<file path="src/rtl/lpf_pkg.sv">
// Shared constants for the low-pass filter output path and its decimator.
package lpf_pkg;

  localparam int unsigned LPF_OUT_W   = 13;
  localparam int unsigned DECIM_LOG2  = 2;
  localparam int unsigned DECIM_N     = 1 << DECIM_LOG2;
  localparam int unsigned DECIM_ACC_W = LPF_OUT_W + DECIM_LOG2;
  localparam int unsigned DECIM_RND   = 1 << (DECIM_LOG2 - 1);

endpackage

</file>
<file path="src/rtl/decim_fifo2.sv">
// Two-entry FIFO with a registered head; the head reads zero when empty.
module decim_fifo2 #(
  parameter int unsigned width = 13
) (
  input  logic             i_clk,
  input  logic             i_rst_n,
  input  logic             i_push,
  input  logic [width-1:0] i_data,
  input  logic             i_pop,
  output logic [width-1:0] o_data,
  output logic             o_full,
  output logic             o_empty
);

  logic [width-1:0] r_head, w_head_d;
  logic [width-1:0] r_tail, w_tail_d;
  logic [1:0]       r_count, w_count_d;
  logic             w_pop_eff, w_push_eff;

  assign o_full     = (r_count == 2'd2);
  assign o_empty    = (r_count == 2'd0);
  assign w_pop_eff  = i_pop & ~o_empty;
  // A push into a full queue only lands when the head leaves on the same edge.
  assign w_push_eff = i_push & (~o_full | w_pop_eff);

  always_comb begin
    w_head_d  = r_head;
    w_tail_d  = r_tail;
    w_count_d = r_count;
    if (w_pop_eff && w_push_eff) begin
      if (r_count == 2'd1) begin
        w_head_d = i_data;
      end else begin
        w_head_d = r_tail;
        w_tail_d = i_data;
      end
    end else if (w_pop_eff) begin
      w_head_d  = (r_count == 2'd2) ? r_tail : '0;
      w_count_d = r_count - 2'd1;
    end else if (w_push_eff) begin
      if (r_count == 2'd0) begin
        w_head_d = i_data;
      end else begin
        w_tail_d = i_data;
      end
      w_count_d = r_count + 2'd1;
    end
  end

  always_ff @(posedge i_clk or negedge i_rst_n) begin
    if (!i_rst_n) begin
      r_head  <= '0;
      r_tail  <= '0;
      r_count <= 2'd0;
    end else begin
      r_head  <= w_head_d;
      r_tail  <= w_tail_d;
      r_count <= w_count_d;
    end
  end

  assign o_data = r_head;

endmodule

</file>
<file path="src/rtl/lpf_decim.sv">
// Accumulate-and-dump decimator behind the low-pass biquad: averages blocks of
// 2^decim_log2 samples with round-half-up and queues results for a valid/ready consumer.
module lpf_decim
  import lpf_pkg::*;
#(
  parameter int unsigned in_width   = LPF_OUT_W - 1,
  parameter int unsigned decim_log2 = DECIM_LOG2
) (
  input  logic                     I_clk,
  input  logic                     I_reset_n,
  input  logic signed [in_width:0] I_data,
  input  logic                     I_valid,
  input  logic                     I_sync,
  output logic signed [in_width:0] O_data,
  output logic                     O_valid,
  input  logic                     I_ready,
  output logic                     O_overrun
);

  localparam int unsigned DATA_W = in_width + 1;
  localparam int unsigned ACC_W  = in_width + 1 + decim_log2;
  localparam logic signed [ACC_W-1:0] RND = ACC_W'(64'd1 << (decim_log2 - 1));

  logic signed [ACC_W-1:0]  r_acc, w_acc_d;
  logic signed [ACC_W-1:0]  w_data_ext, w_sum;
  logic [decim_log2-1:0]    r_cnt, w_cnt_d;
  logic signed [DATA_W-1:0] w_result;
  logic [DATA_W-1:0]        w_head;
  logic                     w_last, w_push, w_pop, w_full, w_empty;
  logic                     r_overrun;

  assign w_data_ext = {{decim_log2{I_data[in_width]}}, I_data};
  assign w_sum      = r_acc + w_data_ext;
  assign w_last     = &r_cnt;
  // The block sum plus N/2 never exceeds the accumulator range, so no guard bit is needed.
  assign w_result   = DATA_W'((w_sum + RND) >>> decim_log2);

  always_comb begin
    w_acc_d = r_acc;
    w_cnt_d = r_cnt;
    w_push  = 1'b0;
    if (I_sync) begin
      if (I_valid) begin
        w_acc_d = w_data_ext;
        w_cnt_d = decim_log2'(1);
      end else begin
        w_acc_d = '0;
        w_cnt_d = '0;
      end
    end else if (I_valid) begin
      if (w_last) begin
        w_acc_d = '0;
        w_cnt_d = '0;
        w_push  = 1'b1;
      end else begin
        w_acc_d = w_sum;
        w_cnt_d = r_cnt + decim_log2'(1);
      end
    end
  end

  always_ff @(posedge I_clk or negedge I_reset_n) begin
    if (!I_reset_n) begin
      r_acc     <= '0;
      r_cnt     <= '0;
      r_overrun <= 1'b0;
    end else begin
      r_acc     <= w_acc_d;
      r_cnt     <= w_cnt_d;
      r_overrun <= w_push & w_full & ~w_pop;
    end
  end

  assign w_pop = ~w_empty & I_ready;

  decim_fifo2 #(
    .width(DATA_W)
  ) u_fifo (
    .i_clk   (I_clk),
    .i_rst_n (I_reset_n),
    .i_push  (w_push),
    .i_data  (w_result),
    .i_pop   (w_pop),
    .o_data  (w_head),
    .o_full  (w_full),
    .o_empty (w_empty)
  );

  assign O_data    = w_head;
  assign O_valid   = ~w_empty;
  assign O_overrun = r_overrun;

endmodule

</file>
<file path="config.mk">
export PLATFORM = asap7
export DESIGN_NAME = lpf_decim
export DESIGN_NICKNAME = d
export VERILOG_FILES = /design/src/rtl/lpf_pkg.sv /design/src/rtl/decim_fifo2.sv /design/src/rtl/lpf_decim.sv
export SDC_FILE = /design/constraint.sdc
export NUM_CORES = 1
export LEC_CHECK = 0
export ABC_AREA = 1
export BUFFER_PORTS_ARGS = -buffer_cell BUFx4_ASAP7_75t_R
export CAP_MARGIN = 10
export CORE_UTILIZATION = 45
export CORNER = BC
export CTS_CLUSTER_DIAMETER = 8
export CTS_CLUSTER_SIZE = 24
export DETAILED_ROUTE_END_ITERATION = 12
export SLEW_MARGIN = 10
export SYNTH_ARGS = -nofsm -noshare
export SYNTH_HDL_FRONTEND = slang
export SYNTH_HIERARCHICAL = 1
export SYNTH_MINIMUM_KEEP_SIZE = 0
export SYNTH_SLANG_ARGS = --single-unit
</file>
<file path="constraint.sdc">
# times in ps, capacitances in fF
create_clock -name I_clk -period 387 [get_ports I_clk]
set_clock_uncertainty 15 [all_clocks]
set_input_delay 77.4 -clock I_clk [delete_from_list [all_inputs] [get_ports I_clk]]
set_output_delay 77.4 -clock I_clk [all_outputs]
set_load 0.5 [all_outputs]
</file>
* After elaboration in Yosys (flattened, before gate mapping) *
Cells that the tools add are included.

operators by class
  add/subtract/negate cells = 5
  mux-type cells = 24
  bitwise operators = 10
  eq/ne operators = 5
  reduce and logical (&&, ||, !) cells = 11

operator list
  kind                     number
  $mux W13                 11
  $mux W15                 4
  $add A15 B13 Y15         1
  $add A15 B3 Y15 const B  1
  $mux W2                  5
  $ne A2 B2 Y1 const B     3
  $reduce_and A2 Y1        3
  $reduce_bool A2 Y1       3
  $reduce_bool A3 Y1       2
  $and A1 B1 Y1            5
  $add A2 B1 Y2 const B    2
  $mux W1                  4
  $not A1 Y1               4
  $reduce_and A4 Y1        1
  $eq A2 B1 Y1 const B     1
  $eq A2 B2 Y1 const B     1
  $logic_not A2 Y1         1
  $sub A2 B1 Y2 const B    1
  $logic_and A1 B1 Y1      1
  $or A1 B1 Y1             1

word-level totals
  output and inout port bits = 15
  bits in registers = 46
  word-level logic and storage cells = 61

* Longest topological paths before layout *
Gate-level depths: netlist of the first run.

  depth in word-level cells = 9
  mapped depth = 19
  depth with buffers taken out = 19

* By module *
Netlist of the first run, hierarchy kept.

modules (own cells, without submodules)
  module       times used  seq. area each (µm²)  cells each  area each (µm²)
  lpf_decim    1           6.823                 333         39.468
  decim_fifo2  1           10.614                267         31.245

* Worst setup path after synthesis of the first run *
No wires, ideal clock.

  kind = input port to flip-flop
  from = input port I_data[0]
  to = register u_fifo.r_tail[11]
  path slack = 31.8 ps
  arrival time = 325.2 ps
  path buffers = 0
  stages = 13
  required time = 357.1 ps
  library setup time = 14.9 ps
  cell sequence = NAND2x1 INVx1 FAx1 NOR2x1 OAI21x1 NOR2x2 NAND3x2 NOR2x2 NAND3x2 XOR2x1 INVx1 OR3x1 NAND2x1

between the ends
  cells in the longest elaborated chain, start to end = 6
  elaborated cells on any way between the ends = 7
  classes of those cells = add/sub: 2; mux: 5

RTL lines
  element               RTL line           RTL
  start, declared       lpf_decim.sv:11    input logic signed [in_width:0] I_data,
  $add A15 B13 Y15 *    lpf_decim.sv:33    assign w_sum = r_acc + w_data_ext;
  $add A15 B3 Y15 *     lpf_decim.sv:36    assign w_result = DATA_W'((w_sum + RND) >>> decim_log2);
  via w_result[11]      lpf_decim.sv:27    logic signed [DATA_W-1:0] w_result;
  $mux W13              decim_fifo2.sv:41  if (r_count == 2'd0) begin
  $mux W13              decim_fifo2.sv:40  end else if (w_push_eff) begin
  $mux W13              decim_fifo2.sv:37  end else if (w_pop_eff) begin
  $mux W13 *            decim_fifo2.sv:30  if (w_pop_eff && w_push_eff) begin
  end signal, assigned  decim_fifo2.sv:57  r_tail <= w_tail_d;
  end, declared         decim_fifo2.sv:16  logic [width-1:0] r_tail, w_tail_d;

The timed path passes the listed nets; every way through them passes the cells marked *. The select of a mux whose other input is x is not followed.
A chain may end at the register's enable or synchronous reset.

* Final worst setup path of the first run *
  from = register r_acc[0]
  to = register u_fifo.r_tail[12]

between the ends
  cells in the longest elaborated chain, start to end = 6
  elaborated cells on any way between the ends = 7
  classes of those cells = add/sub: 2; mux: 5

RTL lines
  element                 RTL line           RTL
  start, declared         lpf_decim.sv:24    logic signed [ACC_W-1:0] r_acc, w_acc_d;
  start signal, assigned  lpf_decim.sv:68    r_acc <= w_acc_d;
  $add A15 B13 Y15 *      lpf_decim.sv:33
  $add A15 B3 Y15 *       lpf_decim.sv:36
  via w_result[12]        lpf_decim.sv:27
  $mux W13                decim_fifo2.sv:41
  $mux W13                decim_fifo2.sv:40
  $mux W13                decim_fifo2.sv:37
  $mux W13 *              decim_fifo2.sv:30

Marked as above.

==> Implementation_results.wiki, run 1 <==
{| class="wikitable"
! Metric !! Value
|-
| Hold Violations, Final || 0
|-
| Static Leakage || 42.5 nW
|-
| Placed instance count || roughly 750
|-
| Dpl cell area || between 70 and 80 um2
|-
| Unique cell type count in the Yosys netlist || 33
|-
| Synthesized instance count || 600
|-
| Remaining global-route overflow || 0
|-
| Die Ht || ~15 um
|-
| Final worst-path setup slack || between 40 and 50 ps
|-
| Proportion of layout cells with a drive suffix above 1 || between 20 and 25%
|-
| Root buffer cell || BUFx4_ASAP7_75t_R
|-
| Worst slew pin tran || around 110 ps
|-
| Net total in the final layout || around 690
|-
| Hold path depth || 1
|-
| Vias per cell || 6.24
|-
| Cells on worst reg2reg path || 17
|-
| Post-CTS setup-driven buffer insertion count || 0
|-
| Routed WL per cell || between 1.5 and 2 um
|-
| Proportion of synthesized chip area in sequential cells || approximately 25%
|-
| Area of the core region || between 150 and 200 um2
|-
| Share of synthesized flip-flops with an asynchronous set or reset || between 90% and 100%
|-
| Number of primary I/O pins || 33
|-
| Total negative slack || 0 ps
|-
| Area overhead of the layout relative to synthesis || 10.1%
|-
| First-pass GRT wire length || about 2200 um
|-
| Residual antenna-violating net count after detailed routing || 0
|-
| Pwr/cell area || between 15,000 and 20,000 mW/mm2
|-
| Main flop type after synthesis || DFFASRHQNx1_ASAP7_75t_R
|-
| Worst hold path endpoint || r_acc[14]
|-
| Unrepaired setup endpoints after global routing || false
|-
| M3 layer wire length in the routed design || roughly 700 um
|-
| Wl on M2 || about 520 um
|-
| Worst hold path class || flip-flop to flip-flop
|-
| Reg clk slew, reported paths || around 22 ps
|-
| Post-Syn Area per Cell || roughly 0.12 um2
|-
| Outcome || finished, final reports clean
|-
| Number of hold-repair buffers added at the cts stage || 0
|-
| Latest clock arrival within the worst-skew pair || ~46 ps
|-
| Capturing element type of the critical path || flip-flop
|-
| Fraction of synthesized cell area taken by the top area cell type || between 20% and 30%
|-
| Timing-limited maximum frequency || approximately 2.9 GHz
|-
| Total track usage || under 10%
|-
| Leading post-synthesis cells by cell area || DFFASRHQNx1_ASAP7_75t_R 25%, NAND2x1_ASAP7_75t_R 14%, AOI21x1_ASAP7_75t_R 9.4%
|-
| TritonCTS clock tree || built
|-
| Post-layout total power || approximately 1.5 mW
|-
| Shortest period the worst path allows || around 340 ps
|-
| Largest buffer count on any clock path || 2
|-
| Total number of placement rows || 46
|-
| I/O Buffers || 32
|-
| Slew headroom || between 60% and 70%
|-
| Number of levels in the clock H-tree || 2
|-
| Finished layout cell area || about 78 um2
|-
| Area of the mapped netlist || 70.7 um2
|-
| Maximum number of pins on one net before global-route repair || 47
|-
| CTS buffer count || 5
|-
| Minimum setup slack after placement || roughly 6.1 ps
|-
| DRC errors left || 0
|-
| Number of warnings printed during yosys synthesis || 33
|-
| R2r endpoint || u_fifo/r_tail[12]
|-
| Util after Layout || 50.3%
|-
| Number of antenna cells inserted || 0
|-
| Horiz. Die Dim || between 10 and 15 um
|-
| Library cell with the largest summed area after synthesis || DFFASRHQNx1_ASAP7_75t_R
|-
| FF-to-FF Start || r_acc[0]
|-
| Crit start category || flip-flop
|-
| M4 Wirelength || 69 um
|-
| Worst-case hold slack || approximately 28 ps
|-
| Detailed Routing Iterations Pass 1 || 3
|-
| Iteration-0 DRC count of the detailed router || 84
|-
| R2R setup slack || between 40 and 50 ps
|-
| Final WL || 1310 um
|-
| Data required time of the critical path || between 400 and 500 ps
|-
| Peak supply drop || between 0.004 and 0.005 V
|-
| Data arrival time of the worst path || 359 ps
|-
| Hold_sp || r_acc[14]
|-
| Total clock sinks || between 40 and 50
|-
| Type of the worst setup path || flip-flop to flip-flop
|-
| Maximum fanout along the worst path || 3
|-
| Max-Cap Viols || 0
|-
| Via count of the first global-routing pass || 4,644
|-
| Post-route insts no fill || between 700 and 800
|-
| Post-detail-place hpwl || 1030 um
|-
| Gp weighted congestion || 0.532
|-
| Post-cts repair resize count || 0
|-
| Fraction of the cycle the final worst path needs || approximately 88%
|-
| Final setup vio count || 0
|-
| Yosys reg bits || 46
|-
| Floorplan die area || between 200 and 250 um2
|-
| Max Transition Viols Final || 0
|-
| Initial standard-cell utilization of the core || 45.6%
|-
| Total via count after detailed routing || 4,750
|}
power by group:
part           internal (mW)  switching (mW)  total, mW  leakage, nW
Combinational          0.433           0.606       1.04         36.7
Clock                 0.0376          0.0669      0.104        0.538
Sequential             0.266          0.0746      0.341         5.28
cells in the mapped netlist, types with 11 or more instances:
| cell type | number |
|---|---|
| AND2x2_ASAP7_75t_R | 19 |
| AO21x1_ASAP7_75t_R | 23 |
| AOI21x1_ASAP7_75t_R | 57 |
| AOI22x1_ASAP7_75t_R | 12 |
| BUFx2_ASAP7_75t_R | 11 |
| DFFASRHQNx1_ASAP7_75t_R | 46 |
| INVx1_ASAP7_75t_R | 90 |
| NAND2x1_ASAP7_75t_R | 115 |
| NOR2x1_ASAP7_75t_R | 62 |
| OA21x2_ASAP7_75t_R | 14 |
| OAI21x1_ASAP7_75t_R | 35 |
| OR3x1_ASAP7_75t_R | 13 |
| XNOR2x2_ASAP7_75t_R | 13 |
| XOR2x2_ASAP7_75t_R | 23 |
metal layers:
metal | track usage [%] | vias up | share of wire (%)
M6 | 0 | 0 | 0
M2 | 17.2 | 2654 | 40
M5 | 1.43 | 0 | 1.4
M1 | - | 1945 | -
M7 | 0 | - | 0
M4 | 1.73 | 19 | 5.3
M3 | 17.5 | 132 | 54
how the worst max path moves through the flow:
stage / cells after the start / endpoint / slack [ps] / start
final: 17 / u_fifo/r_tail[12] / 46 / r_acc[0]
after global routing: 17 / u_fifo/r_tail[12] / 32 / r_acc[0]
after CTS: 17 / u_fifo/r_tail[12] / 46 / r_acc[0]
after detailed placement: 17 / u_fifo/r_tail[12] / 6 / I_data[0]
after global placement: 16 / u_fifo/r_tail[11] / 10 / I_data[0]
after floorplan: 13 / u_fifo/r_tail[11] / 32 / I_data[0]
area by class of cell:
class	instances	area, um2
Multi-Input combinational cell	430	46.6
Timing Repair Buffer	38	3.79
Clock buffer	6	0.583
Tap cell	92	2.68
Inverter	101	4.61
Tie cell	46	2.01
Fill cell	880	77.0
Sequential cell	46	17.4
Clock inverter	2	0.160
placed cells by master, fill, tap and decap left out, types with 6 or more instances in the layout:
master | netlist | routed
NOR2x2_ASAP7_75t_R | 10 | 10
AND2x2_ASAP7_75t_R | 19 | 19
XNOR2x2_ASAP7_75t_R | 13 | 13
BUFx3_ASAP7_75t_R | 5 | 6
AO21x1_ASAP7_75t_R | 23 | 23
NAND2x2_ASAP7_75t_R | 7 | 7
INVx1_ASAP7_75t_R | 90 | 90
NOR2x1_ASAP7_75t_R | 62 | 62
NAND2x1_ASAP7_75t_R | 115 | 115
XOR2x2_ASAP7_75t_R | 23 | 23
OR3x1_ASAP7_75t_R | 13 | 13
OAI21x1_ASAP7_75t_R | 35 | 35
INVx2_ASAP7_75t_R | 9 | 9
DFFASRHQNx1_ASAP7_75t_R | 46 | 46
TIEHIx1_ASAP7_75t_R | 2 | 46
OA21x2_ASAP7_75t_R | 14 | 14
AOI21x1_ASAP7_75t_R | 57 | 57
AOI22x1_ASAP7_75t_R | 12 | 12
NAND3x1_ASAP7_75t_R | 7 | 7
BUFx4_ASAP7_75t_R | 0 | 37
cells by family (layout without fill, tap and decap cells):
kind of cell    count (synthesis)  in the layout  synth area share (%)
simple gates                  243            243                  32.9
compound gates                145            145                  23.3
buf+inv                       122            147                  9.30
flops                          46             46                  24.7
xor+xnor                       41             41                  9.40
other cells                     2             46                 0.124
fa+ha+maj                       1              1                 0.289
critical path, stage by stage (launching register included):
cell and delay (ps):
DFFASRHQNx1_ASAP7_75t_R 41, INVx1_ASAP7_75t_R 15, NAND2x1_ASAP7_75t_R 14, INVx1_ASAP7_75t_R 12, FAx1_ASAP7_75t_R 19, INVx1_ASAP7_75t_R 17
OAI21x1_ASAP7_75t_R 14, OAI21x1_ASAP7_75t_R 15, XOR2x2_ASAP7_75t_R 33, NOR2x2_ASAP7_75t_R 17, NAND3x2_ASAP7_75t_R 18, NOR2x2_ASAP7_75t_R 16
NAND2x1_ASAP7_75t_R 12, OAI21x1_ASAP7_75t_R 9, NAND2x1_ASAP7_75t_R 13, INVx1_ASAP7_75t_R 11, OR3x1_ASAP7_75t_R 23, NAND2x1_ASAP7_75t_R 10
state kept, by name (all words and copies together), names as in the netlist:
name            count
u_fifo/r_tail      13
u_fifo/o_data      13
u_fifo/r_count      2
r_cnt               2
O_overrun           1
r_acc              15
Power figures use the tool's default switching activity.
==> run 2: changes to the inputs <==
--- a/config.mk
+++ b/config.mk
@@ -10,7 +10,9 @@
 export CAP_MARGIN = 10
+export CELL_PAD_IN_SITES_DETAIL_PLACEMENT = 1
+export CELL_PAD_IN_SITES_GLOBAL_PLACEMENT = 1
 export CORE_UTILIZATION = 45
 export CORNER = BC
-export CTS_CLUSTER_DIAMETER = 8
 export CTS_CLUSTER_SIZE = 24
 export DETAILED_ROUTE_END_ITERATION = 12
+export PLACE_DENSITY_LB_ADDON = 0.1
 export SLEW_MARGIN = 10
==> constraint.sdc (replaced) <==
# times in ps, capacitances in fF
create_clock -name I_clk -period 387 [get_ports I_clk]
set_clock_uncertainty 15 [all_clocks]
set_input_delay 38.7 -clock I_clk [delete_from_list [all_inputs] [get_ports I_clk]]
set_output_delay 38.7 -clock I_clk [all_outputs]
set_load 0.5 [all_outputs]
==> Implementation_results.wiki, run 2 (same netlist as run 1, synthesis figures left out) <==
{| class="wikitable"
! Metric !! Value
|-
| Max incr delay on CP || 64 ps (+23 ps)
|-
| Number of antenna cells inserted || 0 (unchanged)
|-
| Crit-path slowest cell || FAx1_ASAP7_75t_R
|-
| Total negative slack || 0 ps (unchanged)
|-
| Pwr/cell area || 19,100 mW/mm2 (+0.30%)
|-
| Fillcell total || 1,124 (+28%)
|-
| Timing-limited maximum frequency || 2.86 GHz (-2.4%)
|-
| Final setup vio count || 0 (unchanged)
|-
| Routed WL per cell || 1.87 um (+8.9%)
|-
| Launching element of the worst setup path || r_acc[0]
|-
| Reg clk slew, reported paths || 22 ps (about the same)
|-
| Vias per cell || 6.33 (+1.4%)
|-
| Gp weighted congestion || 0.536 (+0.83%)
|-
| Detailed Routing Iterations Pass 1 || 3 (unchanged)
|-
| Final worst-path setup slack || 37.0 ps (-8.56 ps)
|-
| Register with the most flip-flops || r_acc
|-
| TritonCTS clock tree || built
|-
| Total clock sinks || 46 (unchanged)
|-
| Most frequent standard cell in the layout excluding fill and tap cells || NAND2x1_ASAP7_75t_R
|-
| Residual antenna-violating net count after detailed routing || 0 (unchanged)
|-
| Area overhead of the layout relative to synthesis || 10.0%
|-
| Largest buffer count on any clock path || 2 (unchanged)
|-
| Capturing element type of the critical path || flip-flop
|-
| First-pass GRT wire length || 2370 um (+9.8%)
|-
| Total via count after detailed routing || 4,809 (+1.2%)
|-
| DRC errors left || 0 (unchanged)
|-
| Worst hold path class || input pin to async pin
|-
| Slew headroom || 64.5% (+0.14 points)
|-
| Outcome || finished, final reports clean
|-
| Minimum setup slack after placement || 33.7 ps (+27.5 ps)
|-
| Net total in the final layout || 686 (-0.15%)
|-
| Horiz. Die Dim || 14.5 um (unchanged)
|-
| Area of the core region || 155 um2 (unchanged)
|-
| Final WL || 1420 um (+8.7%)
|-
| Unrepaired setup endpoints after global routing || false
|-
| Latest clock arrival within the worst-skew pair || 45 ps (about the same)
|-
| Peak supply drop || 0.00369 V (-12%)
|-
| Static Leakage || 42.5 nW (-0.20%)
|-
| FF-to-FF Start || r_acc[0]
|-
| CTS buffer count || 5 (unchanged)
|-
| Max-Cap Viols || 0 (unchanged)
|-
| Remaining global-route overflow || 0 (unchanged)
|-
| Number of flip-flops under the largest register name || 15 (unchanged)
|-
| I/O Buffers || 32 (unchanged)
|-
| Worst slew pin tran || 114 ps (-0.460 ps)
|-
| Leading cell types in the layout, fill and taps excluded || 115 x NAND2x1_ASAP7_75t_R, 90 x INVx1_ASAP7_75t_R, 62 x NOR2x1_ASAP7_75t_R
|-
| Data arrival time of the worst path || 367 ps (+8 ps)
|-
| Die Ht || 14.5 um (unchanged)
|-
| Type of the worst setup path || flip-flop to flip-flop
|-
| Fraction of the cycle the final worst path needs || 90.4% (+2.2 points)
|-
| Max Transition Viols Final || 0 (unchanged)
|-
| Via count of the first global-routing pass || 4,959 (+6.8%)
|-
| Total track usage || 8.72% (+0.82 points)
|-
| Maximum fanout along the worst path || 3 (unchanged)
|-
| Proportion of layout cells with a drive suffix above 1 || 22.3% (-0.12 points)
|-
| Post-layout total power || 1.49 mW (+0.17%)
|-
| Sequence of cells on the critical path || INVx1, NAND2x1, INVx1, FAx1, NOR2x1, OAI21x1, NOR2x2, NAND3x2, NOR2x2, NAND3x2, XOR2x1, INVx1, OR3x1, NAND2x1
|-
| Number of levels in the clock H-tree || 2 (unchanged)
|-
| Crit start category || flip-flop
|-
| Total number of placement rows || 46 (unchanged)
|-
| Iteration-0 DRC count of the detailed router || 31 (-63%)
|-
| Root buffer cell || BUFx4_ASAP7_75t_R
|-
| Post-CTS setup-driven buffer insertion count || 0 (unchanged)
|-
| Cell occurring most often along the worst timing path || INVx1_ASAP7_75t_R
|-
| Initial standard-cell utilization of the core || 45.6% (unchanged)
|-
| Post-detail-place hpwl || 1130 um (+9.3%)
|-
| Hold Violations, Final || 0 (unchanged)
|-
| Maximum number of pins on one net before global-route repair || 47 (unchanged)
|-
| Floorplan die area || 211 um2 (unchanged)
|-
| Number of primary I/O pins || 33 (unchanged)
|-
| Data required time of the critical path || 404 ps (about the same)
|-
| Shortest period the worst path allows || 350 ps (+8.56 ps)
|}
run 2: cell types whose count changed in the layout (fill, tap and decap cells not counted), sizes merged:
cell,change
BUF,-1
run 2: what timing repair did:
| item | 4_1_cts | 5_1_grt |
|---|---|---|
| hold endpoints to repair | 46 | 0 |
| resized for setup | 0 | 0 |
| hold buffers | 1 | 0 |
run 2: path summary, 6_finish.rpt:
path | to | slack (ps) | cells past startpoint
setup / recovery | u_fifo/r_tail[11] | 37 | 14
hold / removal | O_overrun | 3 | 2
setup reg to reg | u_fifo/r_tail[11] | 37 | 14
hold reg to reg | r_acc[14] | 28 | 1
max in group asynchronous | r_acc[14] | 330 | 2
min in group I_clk | O_overrun | 7 | 3
run 2: cell type report:
class                      instances  area [um2]  share of cell area [%]
clock inverter                     2       0.160                   0.206
clock buffer                       6       0.583                   0.750
tap                               92        2.68                    3.45
sequential                        46        17.4                    22.4
multi-input combinational        430        46.6                    59.9
inverter                         101        4.61                    5.92
timing repair buffer              37        3.69                    4.74
tie                               46        2.01                    2.59
run 2: power breakdown:
group	total [mW]	internal [mW]	switching [mW]
logic	1.04	0.430	0.610
registers	0.342	0.266	0.0753
clock network	0.105	0.0376	0.0678
run 2: per-stage QoR:
stage | instances | util [%] | hold WS, ps | instance area, um2
floorplan | 644 | - | 6.80 | 72.6
global placement | 751 | 49.7 | 26.5 | 77.0
detailed placement | 751 | 49.7 | 26.8 | 77.0
CTS | 760 | 50.2 | 3.21 | 77.8
global route | 760 | 50.2 | 2.55 | 77.8
finish | 760 | 50.2 | 2.57 | 77.8
run 2: worst max-delay path: cells and delay by family, from the launching register on:
kind                       cells  cell delay, ps
AOI/OAI and AO/OA              1              15
xor gates and xnor gates       1              20
DFF                            1              41
and+or+nand+nor                8             143
adders and majority gates      1              64
buffers and inverters          3              35
run 2: layer usage:
| layer | routed length, um | vias to the layer above | global-route usage, % | part of all wire [%] |
|---|---|---|---|---|
| M3 | 795 | 103 | 20.4 | 56 |
| M7 | 0 | - | 0 | 0 |
| M5 | 20 | 0 | 1.45 | 1.4 |
| M6 | 0 | 0 | 0 | 0 |
| M1 | - | 1942 | - | - |
| M2 | 548 | 2744 | 18.1 | 39 |
| M4 | 55 | 20 | 1.63 | 3.9 |
==> run 3: changes to the inputs <==
ABC_AREA = unset   (was 1)
SETUP_SLACK_MARGIN = 15.0   (was unset)
==> Implementation_results.wiki, run 3 <==
{| class="wikitable"
! Metric !! Value
|-
| Outcome || finished, final reports clean
|-
| Number of antenna cells inserted || 0 (unchanged)
|-
| Unrepaired setup endpoints after global routing || true
|-
| Fraction of the cycle the final worst path needs || 97.9% (+7.4 points)
|-
| Number of levels in the clock H-tree || 2 (unchanged)
|-
| Wl on M2 || 415 um (-24%)
|-
| Crit start category || flip-flop
|-
| I/O Buffers || 32 (unchanged)
|-
| Worst slew pin tran || 92.9 ps (-20.7 ps)
|-
| Via count of the first global-routing pass || 3,381 (-32%)
|-
| Routed WL per cell || 2.06 um (+10%)
|-
| Worst hold path endpoint || r_acc[2]
|-
| Dpl cell area || 57.0 um2 (-26%)
|-
| Static Leakage || 32.6 nW (-23%)
|-
| Maximum number of pins on one net before global-route repair || 47 (unchanged)
|-
| Final setup vio count || 0 (unchanged)
|-
| Finished layout cell area || 58.4 um2 (-25%)
|-
| Shortest period the worst path allows || 379 ps (+28.8 ps)
|-
| DRC errors left || 0 (unchanged)
|-
| Number of primary I/O pins || 33 (unchanged)
|-
| Max Transition Viols Final || 0 (unchanged)
|-
| Capturing element type of the critical path || flip-flop
|-
| R2r endpoint || u_fifo/o_data[11]
|-
| Net total in the final layout || 447 (-35%)
|-
| Maximum fanout along the worst path || 3 (unchanged)
|-
| Post-Syn Area per Cell || 0.146 um2 (+24%)
|-
| Slew headroom || 71.0% (+6.5 points)
|-
| Area of the mapped netlist || 51.1 um2 (-28%)
|-
| Total clock sinks || 46 (unchanged)
|-
| Data arrival time of the worst path || 393 ps (+26 ps)
|-
| Hold Violations, Final || 0 (unchanged)
|-
| Area overhead of the layout relative to synthesis || 14.3%
|-
| Worst-case hold slack || 3.28 ps (+0.706 ps)
|-
| Max-Cap Viols || 0 (unchanged)
|-
| M4 Wirelength || 56 um (+1.8%)
|-
| Top cells by instance count after synthesis || 46 x DFFASRHQNx1_ASAP7_75t_R, 38 x INVx1_ASAP7_75t_R, 33 x NAND2x1_ASAP7_75t_R
|-
| Fraction of synthesized cell area taken by the top area cell type || 34.1% (+9.4 points)
|-
| Remaining global-route overflow || 0 (unchanged)
|-
| Timing-limited maximum frequency || 2.64 GHz (-7.6%)
|-
| Yosys reg bits || 46 (unchanged)
|-
| Worst hold path class || input pin to flip-flop
|-
| Reg clk slew, reported paths || 35 ps (+13 ps)
|-
| Type of the worst setup path || flip-flop to flip-flop
|-
| Total number of placement rows || 39 (-15%)
|-
| First-pass GRT wire length || 1650 um (-30%)
|-
| Hold path depth || 2
|-
| Unique cell type count in the Yosys netlist || 42 (+27%)
|-
| Die Ht || 12.7 um (-13%)
|-
| Gp weighted congestion || 0.493 (-8.1%)
|-
| Leading cell types in the layout, fill and taps excluded || 46 x DFFASRHQNx1_ASAP7_75t_R, 46 x TIEHIx1_ASAP7_75t_R, 38 x INVx1_ASAP7_75t_R
|-
| Library cell with the largest summed area after synthesis || DFFASRHQNx1_ASAP7_75t_R
|-
| Latest clock arrival within the worst-skew pair || 44 ps (about the same)
|-
| Detailed Routing Iterations Pass 1 || 4 (+1)
|-
| M3 layer wire length in the routed design || 550 um (-31%)
|-
| Number of flip-flops under the largest register name || 15 (unchanged)
|-
| Minimum setup slack after placement || 6.45 ps (-27.2 ps)
|-
| Proportion of synthesized chip area in sequential cells || 34.1% (+9.4 points)
|-
| Peak supply drop || 0.00546 V (+48%)
|-
| Synthesized instance count || 350 (-42%)
|-
| Final WL || 1040 um (-26%)
|-
| Iteration-0 DRC count of the detailed router || 62 (+100%)
|-
| CTS buffer count || 5 (unchanged)
|-
| FF-to-FF Start || r_acc[0]
|-
| Total track usage || 7.93% (-0.79 points)
|-
| Dominant cell by count in the synthesized netlist || DFFASRHQNx1_ASAP7_75t_R
|-
| Leading post-synthesis cells by cell area || DFFASRHQNx1_ASAP7_75t_R 34%, XNOR2x2_ASAP7_75t_R 10%, NAND2x1_ASAP7_75t_R 5.6%
|-
| Floorplan die area || 160 um2 (-24%)
|-
| Horiz. Die Dim || 12.7 um (-13%)
|-
| Main flop type after synthesis || DFFASRHQNx1_ASAP7_75t_R
|-
| Post-detail-place hpwl || 772 um (-32%)
|-
| Root buffer cell || BUFx2_ASAP7_75t_R
|-
| Number of warnings printed during yosys synthesis || 33 (unchanged)
|-
| Data required time of the critical path || 402 ps (-3 ps)
|-
| Register with the most flip-flops || r_acc
|-
| Hold_sp || I_valid
|-
| Total via count after detailed routing || 3,522 (-27%)
|-
| Residual antenna-violating net count after detailed routing || 0 (unchanged)
|-
| Fillcell total || 788 (-30%)
|-
| Cells on worst reg2reg path || 14 (unchanged)
|-
| Largest buffer count on any clock path || 2 (unchanged)
|-
| TritonCTS clock tree || built
|-
| Share of synthesized flip-flops with an asynchronous set or reset || 100% (unchanged)
|-
| Proportion of layout cells with a drive suffix above 1 || 45.9% (+24 points)
|-
| Post-layout total power || 0.951 mW (-36%)
|-
| Final worst-path setup slack || 8.21 ps (-28.8 ps)
|-
| R2R setup slack || 8 ps (-29 ps)
|-
| Initial standard-cell utilization of the core || 45.9% (+0.24 points)
|-
| Pwr/cell area || 16,300 mW/mm2 (-15%)
|-
| Area of the core region || 111 um2 (-28%)
|-
| Vias per cell || 6.95 (+9.8%)
|}
[run 3: power by group]
group	internal [mW]	switching, mW
Sequential	0.257	0.0465
Combinational	0.326	0.232
Clock	0.0230	0.0670
[run 3: per-stage QoR]
stage | util [%] | cells | setup TNS, ps
after floorplan | - | 394 | 0
after global placement | 51.1 | 489 | 0
after detailed placement | 51.1 | 489 | 0
after CTS | 52.1 | 503 | 0
after global routing | 52.4 | 507 | -3.70
final | 52.4 | 507 | 0
[run 3: worst max-delay path by stage]
stage | startpoint | cells past startpoint | slack [ps] | end
final | r_acc[0] | 14 | 8 | u_fifo/o_data[11]
after global routing | r_acc[0] | 14 | -3 | u_fifo/o_data[11]
after CTS | r_acc[0] | 14 | 8 | u_fifo/o_data[11]
after detailed placement | r_acc[0] | 14 | 6 | u_fifo/o_data[11]
after global placement | I_data[0] | 14 | 9 | u_fifo/o_data[11]
after floorplan | r_acc[0] | 14 | 15 | u_fifo/o_data[11]
[run 3: area by class of cell]
class / count / area [um2] / share of cell area, %
Clock buffer: 5 / 0.365 / 0.624
Multi-Input combinational cell: 243 / 29.9 / 51.2
Clock inverter: 3 / 0.248 / 0.424
Tie cell: 46 / 2.01 / 3.44
Sequential cell: 46 / 17.4 / 29.8
Tap cell: 78 / 2.27 / 3.89
Inverter: 42 / 1.95 / 3.34
Timing Repair Buffer: 44 / 4.24 / 7.26
[run 3: repair_timing]
action,CTS,global route
hold buffers,2,3
hold endpoints to repair,47,3
gates resized for setup,0,1
setup endpoints to repair,4,5
pin swaps,5,3
setup buffers,4,1
[run 3: critical path: stages, from the launching register on]
cell and delay, ps:
DFFASRHQNx1_ASAP7_75t_R 51, INVx1_ASAP7_75t_R 11, AND2x2_ASAP7_75t_R 17, FAx1_ASAP7_75t_R 19
INVx1_ASAP7_75t_R 12, MAJx2_ASAP7_75t_R 24, OA211x2_ASAP7_75t_R 23, AOI211x1_ASAP7_75t_R 18
XOR2x2_ASAP7_75t_R 23, OR5x1_ASAP7_75t_R 32, OR3x2_ASAP7_75t_R 28, OR3x1_ASAP7_75t_R 21
XOR2x2_ASAP7_75t_R 26, OA211x2_ASAP7_75t_R 20, OA222x2_ASAP7_75t_R 24
[run 3: cell families (layout without fill, tap and decap cells)]
| logic type | after synthesis | in the layout | share of synthesized area (%) |
|---|---|---|---|
| AOI/OAI and AO/OA | 105 | 105 | 26.4 |
| and+or+nand+nor | 85 | 85 | 15.5 |
| buffers and inverters | 59 | 94 | 7.36 |
| xor gates and xnor gates | 46 | 46 | 14.5 |
| DFF | 46 | 46 | 34.1 |
| adders and majority gates | 7 | 7 | 1.94 |
| other | 2 | 46 | 0.171 |
[run 3: routing by layer]
metal,vias to the layer above,share of wire [%],global-route usage [%]
M1,1333,-,-
M3,134,53,17.0
M7,-,0,0
M2,2034,40,17.6
M6,0,0,0
M4,21,5.4,1.96
M5,0,2.1,1.88
